==> config.mk <==
export PLATFORM = ihp-sg13g2
export DESIGN_NAME = soda_vend_ctrl
export DESIGN_NICKNAME = d
export VERILOG_FILES = /design/src/rtl/soda_vend_pkg.sv /design/src/rtl/soda_edge_detect.sv /design/src/rtl/soda_vend_ctrl.sv
export SDC_FILE = /design/constraint.sdc
export NUM_CORES = 1
export LEC_CHECK = 0
export BUFFER_PORTS_ARGS = -buffer_cell sg13g2_buf_4
export CORE_UTILIZATION = 45
export DETAILED_ROUTE_END_ITERATION = 10
export GPL_ROUTABILITY_DRIVEN = 0
export GPL_TIMING_DRIVEN = 1
export PLACE_DENSITY_LB_ADDON = 0.2
export SYNTH_ARGS = -nofsm -noshare
export SYNTH_HDL_FRONTEND = slang
export SYNTH_HIERARCHICAL = 1
export SYNTH_SLANG_ARGS = --single-unit
==> constraint.sdc <==
create_clock -name clk -period 3.55 [get_ports clk]
set_clock_uncertainty 0.1 [all_clocks]
set_input_delay 0.355 -clock clk [delete_from_list [all_inputs] [get_ports clk]]
set_output_delay 0.355 -clock clk [all_outputs]
set_load 0.02 [all_outputs]
==> src/rtl/soda_vend_pkg.sv <==
// Shared state encoding, coin codes and coin valuation for the soda vending controller.
package soda_vend_pkg;

  typedef enum logic [2:0] {
    ST_IDLE   = 3'd0,
    ST_ACCUM  = 3'd1,
    ST_CHANGE = 3'd2,
    ST_REFUND = 3'd3,
    ST_VEND   = 3'd4,
    ST_EMPTY  = 3'd5
  } state_e;

  localparam logic [1:0] COIN_NONE = 2'b00;
  localparam logic [1:0] COIN_ONE  = 2'b01;
  localparam logic [1:0] COIN_TWO  = 2'b10;
  localparam logic [1:0] COIN_FIVE = 2'b11;

  function automatic logic [2:0] coin_value(input logic [1:0] code);
    logic [2:0] val;
    case (code)
      COIN_ONE:  val = 3'd1;
      COIN_TWO:  val = 3'd2;
      COIN_FIVE: val = 3'd5;
      default:   val = 3'd0;
    endcase
    return val;
  endfunction

endpackage

==> src/rtl/soda_edge_detect.sv <==
// Registered rising-edge detector: pulse is high for the one clk cycle in which
// 'in' is high but was low at the previous clk edge.
module soda_edge_detect (
  input  logic clk,
  input  logic reset,
  input  logic in,
  output logic pulse
);

  logic prev_q;

  // History of the input, sampled each clk
  always_ff @(posedge clk or negedge reset) begin
    if (!reset) begin
      prev_q <= 1'b0;
    end else begin
      prev_q <= in;
    end
  end

  assign pulse = in & ~prev_q;

endmodule

==> src/rtl/soda_vend_ctrl.sv <==
// Soda vending controller: coin accumulation, greedy change/refund, vend and stock tracking,
// each step triggered by a rising edge of the 'next' button.
module soda_vend_ctrl
  import soda_vend_pkg::*;
#(
  parameter int PRICE      = 3,
  parameter int CREDIT_W   = 4,
  parameter int STOCK_W    = 4,
  parameter int STOCK_INIT = 10
) (
  input  logic                clk,
  input  logic                reset,
  input  logic                next,
  input  logic                cancel,
  input  logic                restock,
  input  logic [1:0]          coin_in,
  output logic                soda,
  output logic [1:0]          coin_out,
  output logic [2:0]          state_display,
  output logic                check_coin_in,
  output logic [CREDIT_W-1:0] credit,
  output logic                sold_out
);

  if (PRICE < 1 || PRICE > 15) begin : g_bad_price
    $error("soda_vend_ctrl: PRICE must be in 1..15");
  end
  if ((2 ** CREDIT_W) - 1 < PRICE + 4) begin : g_bad_credit_w
    $error("soda_vend_ctrl: CREDIT_W too narrow to hold PRICE+4");
  end
  if (STOCK_INIT < 1 || STOCK_INIT > (2 ** STOCK_W) - 1) begin : g_bad_stock
    $error("soda_vend_ctrl: STOCK_INIT out of range for STOCK_W");
  end

  localparam logic [CREDIT_W:0]   PRICE_C      = (CREDIT_W + 1)'(PRICE);
  localparam logic [STOCK_W-1:0]  STOCK_INIT_C = STOCK_W'(STOCK_INIT);

  state_e               state_q, state_d;
  logic [CREDIT_W-1:0]  credit_q, credit_d;
  logic [STOCK_W-1:0]   stock_q, stock_d;
  logic                 step_s;
  logic [CREDIT_W:0]    sum_s;
  logic [CREDIT_W-1:0]  diff_s;
  logic [CREDIT_W-1:0]  dec_s;

  soda_edge_detect u_next_edge (
    .clk   (clk),
    .reset (reset),
    .in    (next),
    .pulse (step_s)
  );

  // Widened sum keeps the PRICE comparison exact; the worst case is PRICE-1+5
  assign sum_s  = {1'b0, credit_q} + {{(CREDIT_W - 2){1'b0}}, coin_value(coin_in)};
  assign diff_s = CREDIT_W'(sum_s - PRICE_C);
  assign dec_s  = (credit_q >= CREDIT_W'(2)) ? credit_q - CREDIT_W'(2)
                                             : credit_q - CREDIT_W'(1);

  // State, credit and stock registers
  always_ff @(posedge clk or negedge reset) begin
    if (!reset) begin
      state_q  <= ST_IDLE;
      credit_q <= {CREDIT_W{1'b0}};
      stock_q  <= STOCK_INIT_C;
    end else begin
      state_q  <= state_d;
      credit_q <= credit_d;
      stock_q  <= stock_d;
    end
  end

  // Next-state, credit and stock update
  always_comb begin
    state_d  = state_q;
    credit_d = credit_q;
    stock_d  = stock_q;
    case (state_q)
      ST_IDLE, ST_ACCUM: begin
        if (state_q == ST_IDLE && restock) begin
          stock_d = STOCK_INIT_C;
        end else begin
          stock_d = stock_q;
        end
        if (!step_s) begin
          state_d = state_q;
        end else if (cancel && state_q == ST_ACCUM) begin
          state_d = ST_REFUND;
        end else if (sum_s < PRICE_C) begin
          credit_d = sum_s[CREDIT_W-1:0];
          state_d  = (sum_s != '0) ? ST_ACCUM : state_q;
        end else begin
          credit_d = diff_s;
          // Stock never wraps: a sale at zero stock leaves it at zero
          if (stock_d != '0) begin
            stock_d = stock_d - STOCK_W'(1);
          end else begin
            stock_d = stock_d;
          end
          state_d = (diff_s != '0) ? ST_CHANGE : ST_VEND;
        end
      end
      ST_CHANGE, ST_REFUND: begin
        if (step_s) begin
          credit_d = (credit_q == '0) ? credit_q : dec_s;
          if (credit_d == '0) begin
            state_d = (state_q == ST_CHANGE) ? ST_VEND : ST_IDLE;
          end else begin
            state_d = state_q;
          end
        end else begin
          credit_d = credit_q;
        end
      end
      ST_VEND: begin
        if (step_s) begin
          state_d = (stock_q == '0) ? ST_EMPTY : ST_IDLE;
        end else begin
          state_d = state_q;
        end
      end
      ST_EMPTY: begin
        if (restock) begin
          stock_d = STOCK_INIT_C;
          state_d = ST_IDLE;
        end else begin
          state_d = state_q;
        end
      end
      default: begin
        state_d  = ST_IDLE;
        credit_d = {CREDIT_W{1'b0}};
      end
    endcase
  end

  // Moore output decode
  always_comb begin
    soda          = (state_q == ST_VEND);
    sold_out      = (state_q == ST_EMPTY);
    check_coin_in = (state_q == ST_IDLE) || (state_q == ST_ACCUM);
    state_display = state_q;
    credit        = credit_q;
    if (state_q == ST_CHANGE || state_q == ST_REFUND) begin
      coin_out = (credit_q >= CREDIT_W'(2)) ? COIN_TWO : COIN_ONE;
    end else begin
      coin_out = COIN_NONE;
    end
  end

endmodule

==> ihp-sg13g2_excerpts/config.mk <==
# Excerpt of ihp-sg13g2/config.mk
# A value set with ?= is a default, which the design's own settings replace.
export DONT_USE_CELLS += \
sg13g2_lgcp_1 \
sg13g2_sighold \
sg13g2_slgcp_1 \
sg13g2_dfrbp_2
export MIN_ROUTING_LAYER    ?= Metal2
export MAX_ROUTING_LAYER    ?= Metal5
==> ihp-sg13g2_excerpts/tech.lef <==
# Excerpt of ihp-sg13g2/lef/sg13g2_tech.lef
LAYER Metal2
  TYPE ROUTING ;
  DIRECTION VERTICAL ;
  PITCH 0.48 ;
  WIDTH 0.20 ;
END Metal2
LAYER Metal3
  TYPE ROUTING ;
  DIRECTION HORIZONTAL ;
  PITCH 0.42 ;
  WIDTH 0.20 ;
END Metal3
LAYER Metal4
  TYPE ROUTING ;
  DIRECTION VERTICAL ;
  PITCH 0.48 ;
  WIDTH 0.20 ;
END Metal4
LAYER Metal5
  TYPE ROUTING ;
  DIRECTION HORIZONTAL ;
  PITCH 0.42 ;
  WIDTH 0.20 ;
END Metal5
# Excerpt of ihp-sg13g2/lef/sg13g2_stdcell.lef
SITE CoreSite
  CLASS CORE ;
  SIZE 0.48 BY 3.78 ;
END CoreSite
==> ihp-sg13g2_excerpts/setRC.tcl <==
# Excerpt of ihp-sg13g2/setRC.tcl
# kohm/um and pF/um, for estimates until the routed wires are extracted.
set_layer_rc -layer Metal2 -resistance 2.53519E-03 -capacitance 1.69121E-04
set_layer_rc -layer Metal3 -resistance 1.54329E-03 -capacitance 1.82832E-04
set_layer_rc -layer Metal4 -resistance 6.31424E-04 -capacitance 1.66454E-04
set_layer_rc -layer Metal5 -resistance 6.84051E-04 -capacitance 8.57431E-05
set_wire_rc -signal -resistance 2.07259E-03 -capacitance 1.73072E-04
set_wire_rc -clock -resistance 2.48603E-03 -capacitance 1.44812E-04
==> ihp-sg13g2_excerpts/cells.lib <==
/* An excerpt, not the whole library; the values are those that the flow read. Cells: for some kinds
   of gate, the type with the most instances after synthesis of the first run. It also covers part
   of the worst setup path after layout of the first run. Delay tables are given for some arcs of
   that path. The other tables are samples, cut to their first index points. Everything else is left
   out. */
/* ihp-sg13g2/lib/sg13g2_stdcell_typ_1p20V_25C.lib */
library (sg13g2_stdcell_typ_1p20V_25C) {
  delay_model : table_lookup;
  capacitive_load_unit (1,pf);
  leakage_power_unit : "1pW";
  time_unit : "1ns";
  voltage_unit : "1V";
  nom_temperature : 25;
  nom_voltage : 1.2;
  operating_conditions (sg13g2_stdcell_typ_1p20V_25C) {
    process : 1;
    temperature : 25;
    voltage : 1.2;
  }
  lu_table_template (TIMING_DELAY_7x7ds1) {
    variable_1 : input_net_transition;
    variable_2 : total_output_net_capacitance;
  }
  power_lut_template (passive_POWER_7x1ds1) {
    variable_1 : input_transition_time;
  }
  cell (sg13g2_a21oi_1) {
    area : 9.072;
    cell_leakage_power : 114.477;
    pin (Y) {
      direction : "output";
      function : "!((A1*A2)+B1)";
    }
    pin (A1) {
      direction : "input";
      capacitance : 0.00301392;
    }
    pin (A2) {
      direction : "input";
      capacitance : 0.00304949;
    }
    pin (B1) {
      direction : "input";
      capacitance : 0.00287829;
    }
  }
  cell (sg13g2_and2_1) {
    area : 9.072;
    cell_leakage_power : 137.61;
    pin (X) {
      direction : "output";
      function : "(A*B)";
    }
    pin (A) {
      direction : "input";
      capacitance : 0.00254256;
    }
    pin (B) {
      direction : "input";
      capacitance : 0.00253612;
    }
  }
  cell (sg13g2_dfrbpq_1) {
    area : 48.9888;
    cell_leakage_power : 510.516;
    pin (Q) {
      direction : "output";
      function : "IQ";
      timing () {
        related_pin : "CLK";
        timing_sense : non_unate;
        timing_type : rising_edge;
        cell_fall (TIMING_DELAY_7x7ds1) {
          index_1 ("0.0186, 0.0966, 0.174, 0.3294, 0.6408, 1.263, 2.5074");
          index_2 ("0.001, 0.0234, 0.039, 0.0648, 0.108, 0.18, 0.3");
          values ( \
            "0.154285, 0.209118, 0.243731, 0.300859, 0.396453, 0.555453, 0.820278", \
            "0.191894, 0.246853, 0.281603, 0.338701, 0.434144, 0.593605, 0.857955", \
            "0.217177, 0.272107, 0.306819, 0.363899, 0.459339, 0.618299, 0.883161", \
            "0.253708, 0.308658, 0.343414, 0.400468, 0.495945, 0.654813, 0.919667", \
            "0.304544, 0.359502, 0.394272, 0.451322, 0.546755, 0.705678, 0.97054", \
            "0.373717, 0.428682, 0.463415, 0.520528, 0.615938, 0.774976, 1.03977", \
            "0.460282, 0.51517, 0.549932, 0.607023, 0.702482, 0.861511, 1.12629" \
          );
        }
      }
    }
    pin (CLK) {
      direction : "input";
      capacitance : 0.00276968;
      internal_power () {
        rise_power (passive_POWER_7x1ds1) {
          index_1 ("0.0186, 0.0966, 0.174");
          values ( \
            "0.0110468, 0.0106605, 0.0106869" \
          );
        }
      }
    }
    pin (D) {
      direction : "input";
      capacitance : 0.00141962;
    }
    pin (RESET_B) {
      direction : "input";
      capacitance : 0.00508666;
    }
    ff (IQ,IQN) {
      clear : "RESET_B'";
      clocked_on : "CLK";
      next_state : "D";
    }
  }
  cell (sg13g2_inv_1) {
    area : 5.4432;
    cell_leakage_power : 63.0032;
    pin (Y) {
      direction : "output";
      function : "!(A)";
    }
    pin (A) {
      direction : "input";
      capacitance : 0.00286745;
    }
  }
  cell (sg13g2_o21ai_1) {
    area : 9.072;
    cell_leakage_power : 126.64;
    pin (Y) {
      direction : "output";
      function : "!((A1+A2)*B1)";
      timing () {
        related_pin : "A1";
        timing_sense : negative_unate;
        timing_type : combinational;
        cell_fall (TIMING_DELAY_7x7ds1) {
          index_1 ("0.0186, 0.0966, 0.174, 0.3294, 0.6408, 1.263, 2.5074");
          index_2 ("0.001, 0.0234, 0.039, 0.0648, 0.108, 0.18, 0.3");
          values ( \
            "0.0463427, 0.141384, 0.206096, 0.312835, 0.491527, 0.788969, 1.28459", \
            "0.0732122, 0.176555, 0.241735, 0.348663, 0.527427, 0.824863, 1.32033", \
            "0.089886, 0.206298, 0.274053, 0.382101, 0.560917, 0.858647, 1.35448", \
            "0.11147, 0.254549, 0.329951, 0.444608, 0.626838, 0.925009, 1.42063", \
            "0.137592, 0.328458, 0.419869, 0.550991, 0.749079, 1.05726, 1.55546", \
            "0.166737, 0.433131, 0.552685, 0.716619, 0.949946, 1.29328, 1.81636", \
            "0.199399, 0.565233, 0.732938, 0.954609, 1.25187, 1.66783, 2.264" \
          );
        }
      }
    }
    pin (A1) {
      direction : "input";
      capacitance : 0.00337155;
    }
    pin (A2) {
      direction : "input";
      capacitance : 0.0033406;
    }
    pin (B1) {
      direction : "input";
      capacitance : 0.00320963;
    }
  }
}
Word-level counts from Yosys, hierarchy flattened
Index checks and enable logic that the tools add are counted.
W data, S select, Z words.

operators by class
  reduce and logical (&&, ||, !) cells = 18
  mux-type cells = 30
  magnitude comparators = 2
  bitwise gates (word level) = 3
  $add $sub $neg = 5
  equal/unequal tests = 15

operators with widths
  operator               number
  $mux W4                13
  $mux W3                11
  $logic_not A4 Y1       3
  $pmux W3 S4            1
  $pmux W4 S3            1
  $ne A2 B2 Y1 const B   5
  $pmux W3 S3            1
  $pmux W4 S2            1
  $reduce_bool A4 Y1     2
  $sub A4 B1 Y4 const B  2
  $sub A4 B2 Y4 const B  2
  $eq A3 B2 Y1 const B   2
  $eq A3 B3 Y1 const B   2
  $reduce_and A6 Y1      1
  $reduce_or A2 Y1       3
  $add A4 B3 Y5          1
  $lt A5 B2 Y1 const B   1
  $reduce_bool A5 Y1     1
  $eq A2 B2 Y1 const B   2
  $ge A4 B2 Y1 const B   1
  $mux W2                2
  $ne A4 B4 Y1 const B   1
  $reduce_and A4 Y1      1
  $eq A3 B1 Y1 const B   1
  other kinds (9)        12

word-level totals
  word-level logic and storage cells = 77
  register bits = 12
  input port bits = 7
  output and inout bits = 12

Logic depth before layout (Yosys ltp)
Gate-level depths: netlist of the first run.

  word-level depth = 10
  mapped depth = 7
  mapped depth without buffers = 6

Hierarchy
Netlist of the first run, hierarchy kept.

modules (own cells, without submodules)
  module            cells each  sequential area each (um2)  area each (um2)  times used
  soda_vend_ctrl    160         538.9                       2035.5           1
  soda_edge_detect  2           49.0                        61.7             1

Worst setup path after synthesis of the first run
No wires, ideal clock.

  path kind = input port to flip-flop
  start point = input coin_in[1]
  end point = register state_q[1], in the netlist state_display[1]
  arrival time = 1060 ps
  stages on the path = 6
  buffers on the path = 1
  data required time = 3328 ps
  library setup time = 122 ps
  slack = 2268 ps
  cells stage by stage = buf_2 and2_1 a221oi_1 xor2_1 and4_1 o21ai_1

on the way
  longest elaborated chain between the ends = 10
  elaborated cells on any way between the ends = 16
  those cells by class = add/sub: 2; order compare: 1; eq/ne: 4; mux: 6; reduce/logical: 3

RTL lines
  what                                          RTL line              source
  start, declared                               soda_vend_ctrl.sv:16  input logic [1:0] coin_in,
  $eq A2 B2 Y1 or $eq A2 B1 Y1 (tied branches)  soda_vend_pkg.sv:20   case (code)
  $pmux W3 S3 (*)                               soda_vend_pkg.sv:20
  $add A4 B3 Y5 (*)                             soda_vend_ctrl.sv:54  assign sum_s = {1'b0, credit_q} + {{(CREDIT_W - 2){1'b0}}, coin_value(coin_in)};
  $sub A4 B2 Y4                                 soda_vend_ctrl.sv:55  assign diff_s = CREDIT_W'(sum_s - PRICE_C);
  $reduce_bool A4 Y1                            soda_vend_ctrl.sv:99  state_d = (diff_s != '0) ? ST_CHANGE : ST_VEND;
  $mux W3                                       soda_vend_ctrl.sv:99
  $mux W3                                       soda_vend_ctrl.sv:88  end else if (sum_s < PRICE_C) begin
  $mux W3                                       soda_vend_ctrl.sv:86  end else if (cancel && state_q == ST_ACCUM) begin
  $mux W3                                       soda_vend_ctrl.sv:84  if (!step_s) begin
  $pmux W3 S4                                   soda_vend_ctrl.sv:77  case (state_q)
  end signal, assigned                          soda_vend_ctrl.sv:66  state_q <= state_d;
  end, declared                                 soda_vend_ctrl.sv:38  state_e state_q, state_d;

Every way passes the cells marked *; elsewhere a longest branch is shown, timed or not. The select of a mux whose other input is x is not followed.
A chain may end at the register's enable or synchronous reset.

Worst setup path in the final report of the first run
  start point = register credit_q[1], in the netlist credit[1]
  end point = register state_q[1], in the netlist state_display[1]

on the way
  longest elaborated chain between the ends = 8
  elaborated cells on any way between the ends = 20
  those cells by class = add/sub: 4; order compare: 2; eq/ne: 2; mux: 7; reduce/logical: 5

RTL lines
  what                    RTL line              source
  start, declared         soda_vend_ctrl.sv:39  logic [CREDIT_W-1:0] credit_q, credit_d;
  start signal, assigned  soda_vend_ctrl.sv:63  credit_q <= {CREDIT_W{1'b0}};
  start signal, assigned  soda_vend_ctrl.sv:67  credit_q <= credit_d;
  $add A4 B3 Y5           soda_vend_ctrl.sv:54
  $sub A4 B2 Y4           soda_vend_ctrl.sv:55
  $reduce_bool A4 Y1      soda_vend_ctrl.sv:99
  $mux W3                 soda_vend_ctrl.sv:99
  $mux W3                 soda_vend_ctrl.sv:88
  $mux W3                 soda_vend_ctrl.sv:86
  $mux W3                 soda_vend_ctrl.sv:84
  $pmux W3 S4             soda_vend_ctrl.sv:77

Several ways; a longest one is shown, not always the timed one. The select of a mux whose other input is x is not followed.

Cells and area after synthesis of the first run, for the excerpt's cell types
instances and area
  cell              number  total area (um2)
  o21ai_1           18      163.3
  dfrbpq_1          12      587.9
  inv_1             11      59.9
  a21oi_1           9       81.6
  and2_1            9       81.6
  other types (27)  103     1122.8
  total             162     2097.1

Slew, load and delay along the final worst setup path of the first run
Loads are pin plus wire capacitance. Wire resistance can move a delay away from a plain table lookup.

launch
  path kind = flip-flop to flip-flop
  clock arrival at the launching flip-flop = 0.1724 ns

arc by arc
  cell      arc       transitions   wire delay to the input (ns)  slew at the input (ns)  load (pF)  cell delay (ns)  output arrival (ns)
  dfrbpq_1  CLK -> Q  rise -> fall  0.0000                        0.0653                  0.0417     0.2718           0.4442
  buf_1     A -> X    fall -> fall  0.0009                        0.1326                  0.0227     0.1501           0.5952
  buf_1     A -> X    fall -> fall  0.0001                        0.0790                  0.0366     0.1635           0.7589
  a21o_1    A2 -> X   fall -> fall  0.0005                        0.1186                  0.0041     0.1471           0.9065
  a221oi_1  B1 -> Y   fall -> rise  0.0000                        0.0320                  0.0098     0.1791           1.0857
  xor2_1    B -> X    rise -> rise  0.0002                        0.1845                  0.0096     0.1799           1.2657
  and4_1    B -> X    rise -> rise  0.0001                        0.1127                  0.0054     0.1783           1.4442
  o21ai_1   A1 -> Y   rise -> fall  0.0000                        0.0476                  0.0023     0.0618           1.5061

end of the path
  arrival time = 1.5061 ns
  data required time = 3.5148 ns
  slack = 2.0087 ns

==> metrics.log, run 1 <==
INFO  metric outcome = completed
INFO  metric cellPowerDensity = 322.5 mW/mm^2
INFO  metric grt_pass1_wl = 7.070 mm
INFO  metric drt_iter0_drc = 85
INFO  metric fin_setup_tns = 0 ns
INFO  metric synth.ff_latch_count = 12
INFO  metric cell_at_the_root_of_the_clock_tree = buf_2
INFO  metric first_global_vias = 1227
INFO  metric internal_power = 449.6 uW
INFO  metric max_transition_margin = 88.53%
INFO  metric cp.required = 3.51 ns
INFO  metric cp_max_fo = 8
INFO  metric grt_start_max_net_pins = 9
INFO  metric via_count = 1232
INFO  metric detailedPlacementHpwl = 3.362 mm
INFO  metric floorplan.die.height = 103.3 um
INFO  metric std_cell_rows = 17
INFO  metric max-clock-path-buffers = 2
INFO  metric diode_insertion_count_for_antenna_repair = 0
INFO  metric unrepaired_setup_endpoints_after_global_routing = false
INFO  metric power.share.switching = 40.83%
INFO  metric numPortBuffers = 18
INFO  metric clock_tree_from_tritoncts = done
INFO  metric proportion_of_synthesized_chip_area_in_sequential_cells = 28.03%
INFO  metric clock_sinks = 12
INFO  metric firstDrtPassIters = 4
INFO  metric vdd_drop_max = 3745 uV
INFO  metric vias_per_cell = 6.624
INFO  metric post-synth-top-area-fraction = 28.03%
INFO  metric power.combinational.fraction = 56.5%
INFO  metric clock_latency = 0.17 ns
INFO  metric hold_start = next
INFO  metric core = 0.004349 sq mm
INFO  metric clkPwrFrac = 5.7%
INFO  metric grt.overflow.total = 0
INFO  metric placed_area = 0.002330 sq mm
INFO  metric grt_usage = 5.767%
INFO  metric pins_over_their_fanout_limit = 0
INFO  metric post-route-min-period = 1.541 ns
INFO  metric timing.final.crit_share = 43.42%
INFO  metric timing_hold_violations_final = 0
INFO  metric fmax = 648.8 MHz
INFO  metric post-cts-setup-buffer-count = 0
INFO  metric synth_nets = 169
INFO  metric design.final.nets = 195
INFO  metric worstSetupPathType = flip-flop to flip-flop
INFO  metric synth_area_per_cell = 12.95 sq um
INFO  metric synthesis.instances = 162
INFO  metric power.net_switching = 310.4 uW
INFO  metric drc_errors = 0
INFO  metric antenna_violating_nets_post_route = 0
INFO  metric synth.distinct_cells = 32
INFO  metric multi_input_comb_area = 0.001326 sq mm
INFO  metric post-synth-top-area-cell = dfrbpq_1
INFO  metric syn-cell-area = 0.002097 sq mm
INFO  metric drive_above_1_share = 13.98%
INFO  metric cts.clk_slew.worst_paths = 0.07 ns
INFO  metric power.sequential.fraction = 37.8%
INFO  metric post_synth_main_area_contributors = dfrbpq_1 28%, o21ai_1 7.8%, a21o_1 4.2%
INFO  metric syn2layout_area_growth = 12.37%
INFO  metric max_slew_violation_count = 0
INFO  metric die-area = 0.01066 sq mm
INFO  metric cts_hold_repair.buffers = 0
INFO  metric synth-warning-count = 4
INFO  metric initial_core_utilization = 48.23%
INFO  metric routedWlPerCell = 22.30 um
INFO  metric cts_resized = 0
INFO  metric synth_top_flop_cell = dfrbpq_1
INFO  metric cts_htree_levels = 1
INFO  metric timing.critical_path.from_type = flip-flop
INFO  metric leakagePower = 134.5 nW
INFO  metric setup_viol = 0
INFO  metric timing.critical_path.to_type = flip-flop
INFO  metric crit_arrival = 1.51 ns
INFO  metric hp-class = input pin to flip-flop
INFO  metric maxCapViolations = 0
INFO  metric horizontal_die_dimension = 103.3 um
INFO  metric area.sequential = 587.9 sq um
INFO  metric antenna_found_initial = 0
INFO  metric critical_r2r_launch = credit[1]$_DFFE_PN0P_
INFO  metric detail_route.wirelength = 4.148 mm
INFO  metric fillerInstances = 265
INFO  metric launch_point_of_the_worst_path = credit[1]$_DFFE_PN0P_
INFO  metric finalInstanceArea = 0.002357 sq mm
INFO  metric cts_buffers = 3
INFO  metric worst_pin_slew = 0.2877 ns
INFO  metric tap_count = 0
INFO  metric io_pins = 19
-- stage by stage --
step / util (%) / hold slack (ns) / worst slack [ns] / total power [mW] / instances
2_1_floorplan: - / 0.1612 / 2.268 / 0.6026 / 162
3_3_place_gp: 53.57 / 0.1784 / 1.967 / 0.7084 / 183
3_5_place_dp: 53.57 / 0.1831 / 1.906 / 0.7166 / 183
4_1_cts: 54.19 / 0.1534 / 2.028 / 0.7615 / 186
5_1_grt: 54.19 / 0.1261 / 1.888 / 0.8204 / 186
6_report: 54.19 / 0.1640 / 2.009 / 0.7601 / 186
-- cells in the mapped netlist (all sizes together) (2+ instances only) --
master / n
a21o: 7
a21oi: 9
a221oi: 4
a22oi: 8
and2: 9
and3: 2
and4: 3
buf: 10
dfrbpq: 12
inv: 11
mux2: 2
nand2: 9
nand2b: 8
nand3: 6
nand3b: 6
nand4: 3
nor2: 10
nor2b: 9
nor3: 6
nor4: 2
o21ai: 18
or2: 2
xnor2: 3
-- layer usage --
| layer | routed length (um) | vias up | global-route usage, % |
|---|---|---|---|
| Metal3 | 2022 | 30 | 9.304 |
| Metal4 | 114 | 0 | 0 |
| Metal1 | - | 632 | - |
| Metal5 | 0 | - | 0 |
| Metal2 | 2011 | 570 | 14.42 |
-- sequential cells by signal, summed over array words and instances, names as in the netlist --
| name | flops |
|---|---|
| credit | 4 |
| stock_q | 4 |
| u_next_edge/prev_q | 1 |
| state_display | 3 |
-- worst max-delay path, cell delays in order (launching register included) --
cell and delay [ns]:
dfrbpq_1 0.27, buf_1 0.15, buf_1 0.16, a21o_1 0.15, a221oi_1 0.18, xor2_1 0.18, and4_1 0.18, o21ai_1 0.06
-- cell families (layout without fill, tap and decap cells) --
kind of cell           Yosys count  after routing  share of synthesized area (%)
multiplexers                     2              2                          1.730
AO/OA/AOI/OAI                   46             46                          22.83
flip-flops                      12             12                          28.03
XOR/XNOR                         4              4                          2.769
buffers and inverters           21             45                          8.738
AND/OR/NAND/NOR                 77             77                          35.90
-- final cells by class --
cell class	count	area share (%)
Multi-Input combinational cell	129	56.27
Inverter	11	2.540
Clock buffer	3	1.155
Timing Repair Buffer	31	15.09
Sequential cell	12	24.94
-- worst paths after layout --
check / endpoint / slack [ns] / cells past startpoint
max: state_display[1]$_DFFE_PN0P_ / 2.01 / 7
min: u_next_edge/prev_q$_DFF_PN0_ / 0.16 / 1
max reg2reg: state_display[1]$_DFFE_PN0P_ / 2.01 / 7
min reg2reg: stock_q[1]$_DFFE_PN1P_ / 0.19 / 2
max in group asynchronous: stock_q[2]$_DFFE_PN0P_ / 2.77 / 2
min in group asynchronous: stock_q[0]$_DFFE_PN0P_ / 0.27 / 1
-- power groups by stage --
stage,registers (mW),logic [mW],clock network (mW)
floorplan,0.294,0.309,0
global placement,0.289,0.419,0
detailed placement,0.291,0.426,0
CTS,0.287,0.429,0.0458
global route,0.292,0.476,0.0521
finish,0.287,0.429,0.0436
-- layout by cell type (no fill, tap or decap), types with 4 or more instances in the layout --
cell	count
o21ai_1	18
buf_4	18
buf_1	13
dfrbpq_1	12
inv_1	11
and2_1	9
a21oi_1	9
nand2_1	9
nor2b_1	8
nor2_1	8
nand2b_1	8
a22oi_1	8
a21o_1	7
nand3_1	6
nand3b_1	6
nor3_1	4
a221oi_1	4
Note: power is estimated with default switching activity, not from simulation.
==> inputs of run 2 (changes only) <==
==> constraint.sdc (replaced) <==
create_clock -name clk -period 1.5 [get_ports clk]
set_clock_uncertainty 0.1 [all_clocks]
set_input_delay 0.15 -clock clk [delete_from_list [all_inputs] [get_ports clk]]
set_output_delay 0.15 -clock clk [all_outputs]
set_load 0.02 [all_outputs]
==> run 2 against run 1 <==
Power grew 140%. Clock power grew 150%. Core utilization grew 1.8 points. Cell area grew 3.2%. Wire length grew 8.3%. Setup slack lost 1.9 ns. Hold slack lost 0.087 ns. Via count grew 3.7%. Count of clock-buffer cells in the layout is the same. Die area is the same. Critical endpoint is now stock_q[2]$_DFFE_PN0P_.
==> metrics.log, run 2 (same netlist as run 1, synthesis figures left out) <==
INFO  metric max_slew_violation_count = 0 (unchanged)
INFO  metric most_used_cells_in_the_layout_excluding_fill_and_tap_cells = 20 x buf_1, 18 x o21ai_1, 18 x buf_4 (was 18 x o21ai_1, 18 x buf_4, 13 x buf_1)
INFO  metric core = 0.004349 sq mm (unchanged)
INFO  metric grt.overflow.total = 0 (unchanged)
INFO  metric worstSetupPathType = input pin to flip-flop (was flip-flop to flip-flop)
INFO  metric crit_arrival = 1.37 ns (was 1.51 ns)
INFO  metric clock_latency = 0.17 ns (about the same)
INFO  metric detail_route.wirelength = 4.491 mm (was 4.148 mm)
INFO  metric max-clock-path-buffers = 2 (unchanged)
INFO  metric design.final.nets = 203 (was 195)
INFO  metric detailedPlacementHpwl = 3.611 mm (was 3.362 mm)
INFO  metric pins_over_their_fanout_limit = 0 (unchanged)
INFO  metric drive_above_1_share = 14.43% (was 13.98%)
INFO  metric cp_max_fo = 4 (was 8)
INFO  metric antenna_violating_nets_post_route = 0 (unchanged)
INFO  metric cts.clk_slew.worst_paths = 0.07 ns (about the same)
INFO  metric timing.critical_path.max_delay_family = buffers and inverters (was compound AO/OA/AOI/OAI gates)
INFO  metric cp_slowest_stage_delay = 0.35 ns (was 0.27 ns)
INFO  metric post-route-min-period = 1.411 ns
INFO  metric horizontal_die_dimension = 103.3 um (unchanged)
INFO  metric minimum_setup_slack_in_the_final_design = 0.08921 ns (was 2.009 ns)
INFO  metric post-cts-setup-buffer-count = 0 (unchanged)
INFO  metric crit_buf_inv = 3 (was 2)
INFO  metric clock_sinks = 12 (unchanged)
INFO  metric slowest_stage = dlygate4sd3_1 (was dfrbpq_1)
INFO  metric place.detailed.instances = 190 (was 183)
INFO  metric hp-class = input pin to async pin (was input pin to flip-flop)
INFO  metric floorplan.die.height = 103.3 um (unchanged)
INFO  metric cts_htree_levels = 1 (unchanged)
INFO  metric mostFrequentLayoutCell = buf_1
INFO  metric maxCapViolations = 0 (unchanged)
INFO  metric drc_errors = 0 (unchanged)
INFO  metric setup_viol = 0 (unchanged)
INFO  metric firstDrtPassIters = 4 (unchanged)
INFO  metric antenna_found_initial = 0 (unchanged)
INFO  metric final_core_util = 55.94% (was 54.19%)
INFO  metric routedWlPerCell = 23.15 um (was 22.30 um)
INFO  metric cellPowerDensity = 762.0 mW/mm^2 (was 322.5 mW/mm^2)
INFO  metric numPortBuffers = 18 (unchanged)
INFO  metric cell_at_the_root_of_the_clock_tree = buf_2 (unchanged)
INFO  metric drt_iter0_drc = 86 (was 85)
INFO  metric std_cell_rows = 17 (unchanged)
INFO  metric leakagePower = 130.7 nW (was 134.5 nW)
INFO  metric worst_pin_slew = 0.2753 ns (was 0.2877 ns)
INFO  metric grt_pass1_wl = 7.408 mm (was 7.070 mm)
INFO  metric unrepaired_setup_endpoints_after_global_routing = false (unchanged)
INFO  metric grt_start_max_net_pins = 9 (unchanged)
INFO  metric vias_per_cell = 6.582 (was 6.624)
INFO  metric fin_setup_tns = 0 ns (unchanged)
INFO  metric die-area = 0.01066 sq mm (unchanged)
INFO  metric timing.critical_path.from_type = input pin (was flip-flop)
INFO  metric initial_core_utilization = 48.23% (unchanged)
INFO  metric tap_count = 0 (unchanged)
INFO  metric grt_usage = 6.110% (was 5.767%)
INFO  metric outcome = completed (unchanged)
INFO  metric max_transition_margin = 89.02% (was 88.53%)
INFO  metric fmax = 708.8 MHz
INFO  metric cts_buffers = 3 (unchanged)
INFO  metric clock_tree_from_tritoncts = done (unchanged)
INFO  metric io_pins = 19 (unchanged)
INFO  metric diode_insertion_count_for_antenna_repair = 0 (unchanged)
INFO  metric cp.required = 1.46 ns (was 3.51 ns)
INFO  metric instances_no_fill = 194 (was 186)
INFO  metric timing_hold_violations_final = 0 (unchanged)
INFO  metric vdd_drop_max = 4691 uV (was 3745 uV)
INFO  metric pre_cts_ws = 0.1764 ns (was 1.906 ns)
INFO  metric first_global_vias = 1262 (was 1227)
INFO  metric fin_worst_hold_slack = 0.07740 ns (was 0.1640 ns)
INFO  metric via_count = 1277 (was 1232)
INFO  metric timing.critical_path.to_type = flip-flop (unchanged)
INFO  metric timing.critical_path.cells = dlygate4sd3_1, buf_4, nor2b_2, inv_2, a221oi_1, nand4_1, a21oi_1, mux2_1 (was buf_1, buf_1, a21o_1, a221oi_1, xor2_1, and4_1, o21ai_1)
INFO  metric syn2layout_area_growth = 16.00% (was 12.37%)
INFO  metric timing.final.crit_share = 94.05%
-- run 2: cell type report --
| class | count | area (sq um) |
|---|---|---|
| Multi-Input combinational cell | 129 | 1334 |
| Fill cell | 260 | 1916 |
| Clock buffer | 3 | 27.22 |
| Sequential cell | 12 | 587.9 |
| Timing Repair Buffer | 39 | 422.8 |
| Inverter | 11 | 61.69 |
-- run 2: repair_timing --
item                                    4_1_cts  5_1_grt
endpoints found under the setup margin        0        3
gates resized for setup                       0        2
hold buffers                                  1        0
hold endpoints to repair                      1        0
-- run 2: worst register-to-register path, delay by kind of cell (launching register included) --
family	cells	stage delay (ns)
simple gates	1	0.18
compound gates	3	0.38
xor+xnor	1	0.17
flops	1	0.26
buf+inv	1	0.16
-- run 2: worst paths after layout --
check / from / endpoint / slack, ns / cells after the start
max: next / stock_q[2]$_DFFE_PN0P_ / 0.09 / 8
min: reset / stock_q[0]$_DFFE_PN0P_ / 0.08 / 1
max reg2reg: credit[2]$_DFFE_PN0P_ / state_display[1]$_DFFE_PN0P_ / 0.15 / 6
min reg2reg: stock_q[1]$_DFFE_PN1P_ / stock_q[1]$_DFFE_PN1P_ / 0.20 / 2
max in group asynchronous: reset / stock_q[3]$_DFFE_PN1P_ / 0.94 / 2
min in group clk: cancel / state_display[1]$_DFFE_PN0P_ / 0.19 / 5
-- run 2: power by group --
| part | switching (mW) | internal, mW |
|---|---|---|
| combinational | 0.609 | 0.462 |
| clock | 0.0673 | 0.0402 |
| sequential | 0.0940 | 0.582 |
| total | 0.770 | 1.08 |
-- run 2: layer usage --
metal   wire length (um)  vias up  GRT usage, %
Metal5                 0        -             0
Metal1                 -      648             -
Metal4               222        0             0
Metal3              2136       47         10.05
Metal2              2131      582         15.02
-- run 2: through the flow --
step	cell area, sq um	power, mW
after floorplan	2097	1.426
after global placement	2380	1.714
after detailed placement	2380	1.728
after CTS	2424	1.840
after global routing	2433	1.995
final	2433	1.854
==> inputs of run 3 (changes only) <==
--- a/config.mk
+++ b/config.mk
@@ -6,7 +6,7 @@
 export NUM_CORES = 1
 export LEC_CHECK = 0
 export BUFFER_PORTS_ARGS = -buffer_cell sg13g2_buf_4
-export CORE_UTILIZATION = 45
+export CORE_UTILIZATION = 25
 export DETAILED_ROUTE_END_ITERATION = 10
 export GPL_ROUTABILITY_DRIVEN = 0
 export GPL_TIMING_DRIVEN = 1
==> constraint.sdc (replaced) <==
create_clock -name clk -period 1.7 [get_ports clk]
set_clock_uncertainty 0.1 [all_clocks]
set_input_delay 0.17 -clock clk [delete_from_list [all_inputs] [get_ports clk]]
set_output_delay 0.17 -clock clk [all_outputs]
set_load 0.02 [all_outputs]
==> run 3 against run 2 <==
Power down 11%. Sequential share of layout area grew 0.27 points. Clock power increased by 20%. Via count is 4.2% lower. Global-route usage is 1.8 points lower. Core utilization decreased by 26 points. Setup slack better by 0.11 ns. First-iteration DRC count up 10%. Sequential power decreased by 9.9%. Critical path depth unchanged. Wire length increased by 5.1%.
==> metrics.log, run 3 (same netlist as run 1, synthesis figures left out) <==
INFO  metric mostFrequentLayoutCell = buf_4 (was buf_1)
INFO  metric crit_buf_inv = 3 (unchanged)
INFO  metric post-cts-setup-buffer-count = 0 (unchanged)
INFO  metric worst_pin_slew = 0.2961 ns (was 0.2753 ns)
INFO  metric hp-class = input pin to async pin (unchanged)
INFO  metric vias_per_cell = 6.471 (was 6.582)
INFO  metric grt_pass1_wl = 7.898 mm (was 7.408 mm)
INFO  metric cp_max_fo = 4 (unchanged)
INFO  metric io_pins = 19 (unchanged)
INFO  metric timing.critical_path.max_delay_family = buffers and inverters (unchanged)
INFO  metric timing.final.crit_share = 88.03%
INFO  metric tap_count = 0 (unchanged)
INFO  metric max_slew_violation_count = 0 (unchanged)
INFO  metric cts_htree_levels = 1 (unchanged)
INFO  metric first_global_vias = 1259 (was 1262)
INFO  metric timing.critical_path.to_type = flip-flop (unchanged)
INFO  metric routedWlPerCell = 24.96 um (was 23.15 um)
INFO  metric max-clock-path-buffers = 2 (unchanged)
INFO  metric critical_r2r_launch = credit[0]$_DFFE_PN0P_ (was credit[2]$_DFFE_PN0P_)
INFO  metric pins_over_their_fanout_limit = 0 (unchanged)
INFO  metric post-route-min-period = 1.497 ns
INFO  metric cp.required = 1.66 ns (was 1.46 ns)
INFO  metric core = 0.007929 sq mm (was 0.004349 sq mm)
INFO  metric cellPowerDensity = 685.8 mW/mm^2 (was 762.0 mW/mm^2)
INFO  metric clock_tree_from_tritoncts = done (unchanged)
INFO  metric maxCapViolations = 0 (unchanged)
INFO  metric outcome = completed (unchanged)
INFO  metric syn2layout_area_growth = 14.71% (was 16.00%)
INFO  metric drive_above_1_share = 14.29% (was 14.43%)
INFO  metric launch_point_of_the_worst_path = next (unchanged)
INFO  metric timing.critical_path.cells = dlygate4sd3_1, buf_4, nor2b_2, inv_1, a221oi_1, nand4_1, a21oi_1, mux2_1 (was dlygate4sd3_1, buf_4, nor2b_2, inv_2, a221oi_1, nand4_1, a21oi_1, mux2_1)
INFO  metric grt_usage = 4.302% (was 6.110%)
INFO  metric initial_core_utilization = 26.45% (was 48.23%)
INFO  metric die-area = 0.01603 sq mm (was 0.01066 sq mm)
INFO  metric cts_hold_repair.buffers = 1 (unchanged)
INFO  metric std_cell_rows = 23 (was 17)
INFO  metric detail_route.wirelength = 4.718 mm (was 4.491 mm)
INFO  metric grt_start_max_net_pins = 9 (unchanged)
INFO  metric clock_sinks = 12 (unchanged)
INFO  metric cts_resized = 0 (unchanged)
INFO  metric most_used_cells_in_the_layout_excluding_fill_and_tap_cells = 21 x buf_4, 18 x o21ai_1, 14 x buf_1 (was 20 x buf_1, 18 x o21ai_1, 18 x buf_4)
INFO  metric horizontal_die_dimension = 126.6 um (was 103.3 um)
INFO  metric slowest_stage = dlygate4sd3_1 (unchanged)
INFO  metric via_count = 1223 (was 1277)
INFO  metric timing_hold_violations_final = 0 (unchanged)
INFO  metric design.final.nets = 198 (was 203)
INFO  metric rr_worst_depth = 5 (was 6)
INFO  metric cts.clk_slew.worst_paths = 0.05 ns (was 0.07 ns)
INFO  metric fin_setup_tns = 0 ns (unchanged)
INFO  metric diode_insertion_count_for_antenna_repair = 0 (unchanged)
INFO  metric rr_endpoint = stock_q[2]$_DFFE_PN0P_ (was state_display[1]$_DFFE_PN0P_)
INFO  metric grt.overflow.total = 0 (unchanged)
INFO  metric antenna_violating_nets_post_route = 0 (unchanged)
INFO  metric vdd_drop_max = 3719 uV (was 4691 uV)
INFO  metric drt_iter0_drc = 95 (was 86)
INFO  metric numPortBuffers = 18 (unchanged)
INFO  metric timing.critical_path.from_type = input pin (unchanged)
INFO  metric report.power.total = 1.650 mW (was 1.854 mW)
INFO  metric floorplan.die.height = 126.6 um (was 103.3 um)
INFO  metric cell_at_the_root_of_the_clock_tree = buf_4 (was buf_2)
INFO  metric detailedPlacementHpwl = 3.850 mm (was 3.611 mm)
INFO  metric r2r_setup_slack = 0.32 ns (was 0.15 ns)
INFO  metric max_transition_margin = 88.19% (was 89.02%)
INFO  metric fmax = 668.2 MHz
INFO  metric cp_slowest_stage_delay = 0.35 ns (about the same)
INFO  metric drc_errors = 0 (unchanged)
INFO  metric worstSetupPathType = input pin to flip-flop (unchanged)
INFO  metric antenna_found_initial = 0 (unchanged)
INFO  metric unrepaired_setup_endpoints_after_global_routing = false (unchanged)
INFO  metric setup_viol = 0 (unchanged)
INFO  metric fillerInstances = 561 (was 260)
INFO  metric clock_latency = 0.18 ns (was 0.17 ns)
INFO  metric cts_buffers = 3 (unchanged)
INFO  metric firstDrtPassIters = 4 (unchanged)
INFO  metric leakagePower = 351.7 nW (was 130.7 nW)
INFO  metric crit_arrival = 1.46 ns (was 1.37 ns)
[run 3: changes by cell type in the layout (fill, tap and decap cells not counted)]
cell and delta:
inv_1 +1, buf_4 +3, inv_2 -1, nor3_2 -1, nor3_1 +1, buf_2 -2, buf_1 -6
[run 3: area by class of cell]
cell class / count / area (sq um) / share of cell area, %
sequential: 12 / 587.9 / 24.43
clock buffer: 3 / 43.55 / 1.810
inverter: 11 / 59.88 / 2.489
timing repair buffer: 34 / 388.3 / 16.14
multi-input combinational: 129 / 1326 / 55.13
[run 3: metrics by stage]
step                      worst slack, ns  utilization (%)  hold WS (ns)  cell area (sq um)  std cells
after floorplan                    0.4486                -        0.1022               2097        162
after detailed placement           0.3297            29.59        0.1669               2346        185
after global placement             0.3137            29.59        0.1655               2346        185
after global routing              0.05948            30.34       0.09801               2406        189
after CTS                          0.1930            30.34       0.09934               2406        189
final                              0.2035            30.34       0.09776               2406        189
[run 3: layer usage]
layer | wire length [um] | vias to the layer above | GRT usage [%]
Metal4 | 123 | 0 | 0
Metal5 | 0 | - | 0
Metal3 | 2242 | 29 | 6.890
Metal1 | - | 641 | -
Metal2 | 2352 | 553 | 10.77
[run 3: where the power goes]
group,switching (mW),internal [mW]
Combinational,0.514,0.398
Clock,0.0643,0.0651
Sequential,0.0920,0.517
Total,0.670,0.979
[run 3: how the worst max path moves through the flow]
stage / depth (start not counted) / end
6_report: 8 / stock_q[2]$_DFFE_PN0P_
5_1_grt: 8 / stock_q[2]$_DFFE_PN0P_
4_1_cts: 8 / stock_q[2]$_DFFE_PN0P_
3_5_place_dp: 5 / stock_q[2]$_DFFE_PN0P_
3_3_place_gp: 5 / stock_q[2]$_DFFE_PN0P_
2_1_floorplan: 6 / stock_q[2]$_DFFE_PN0P_
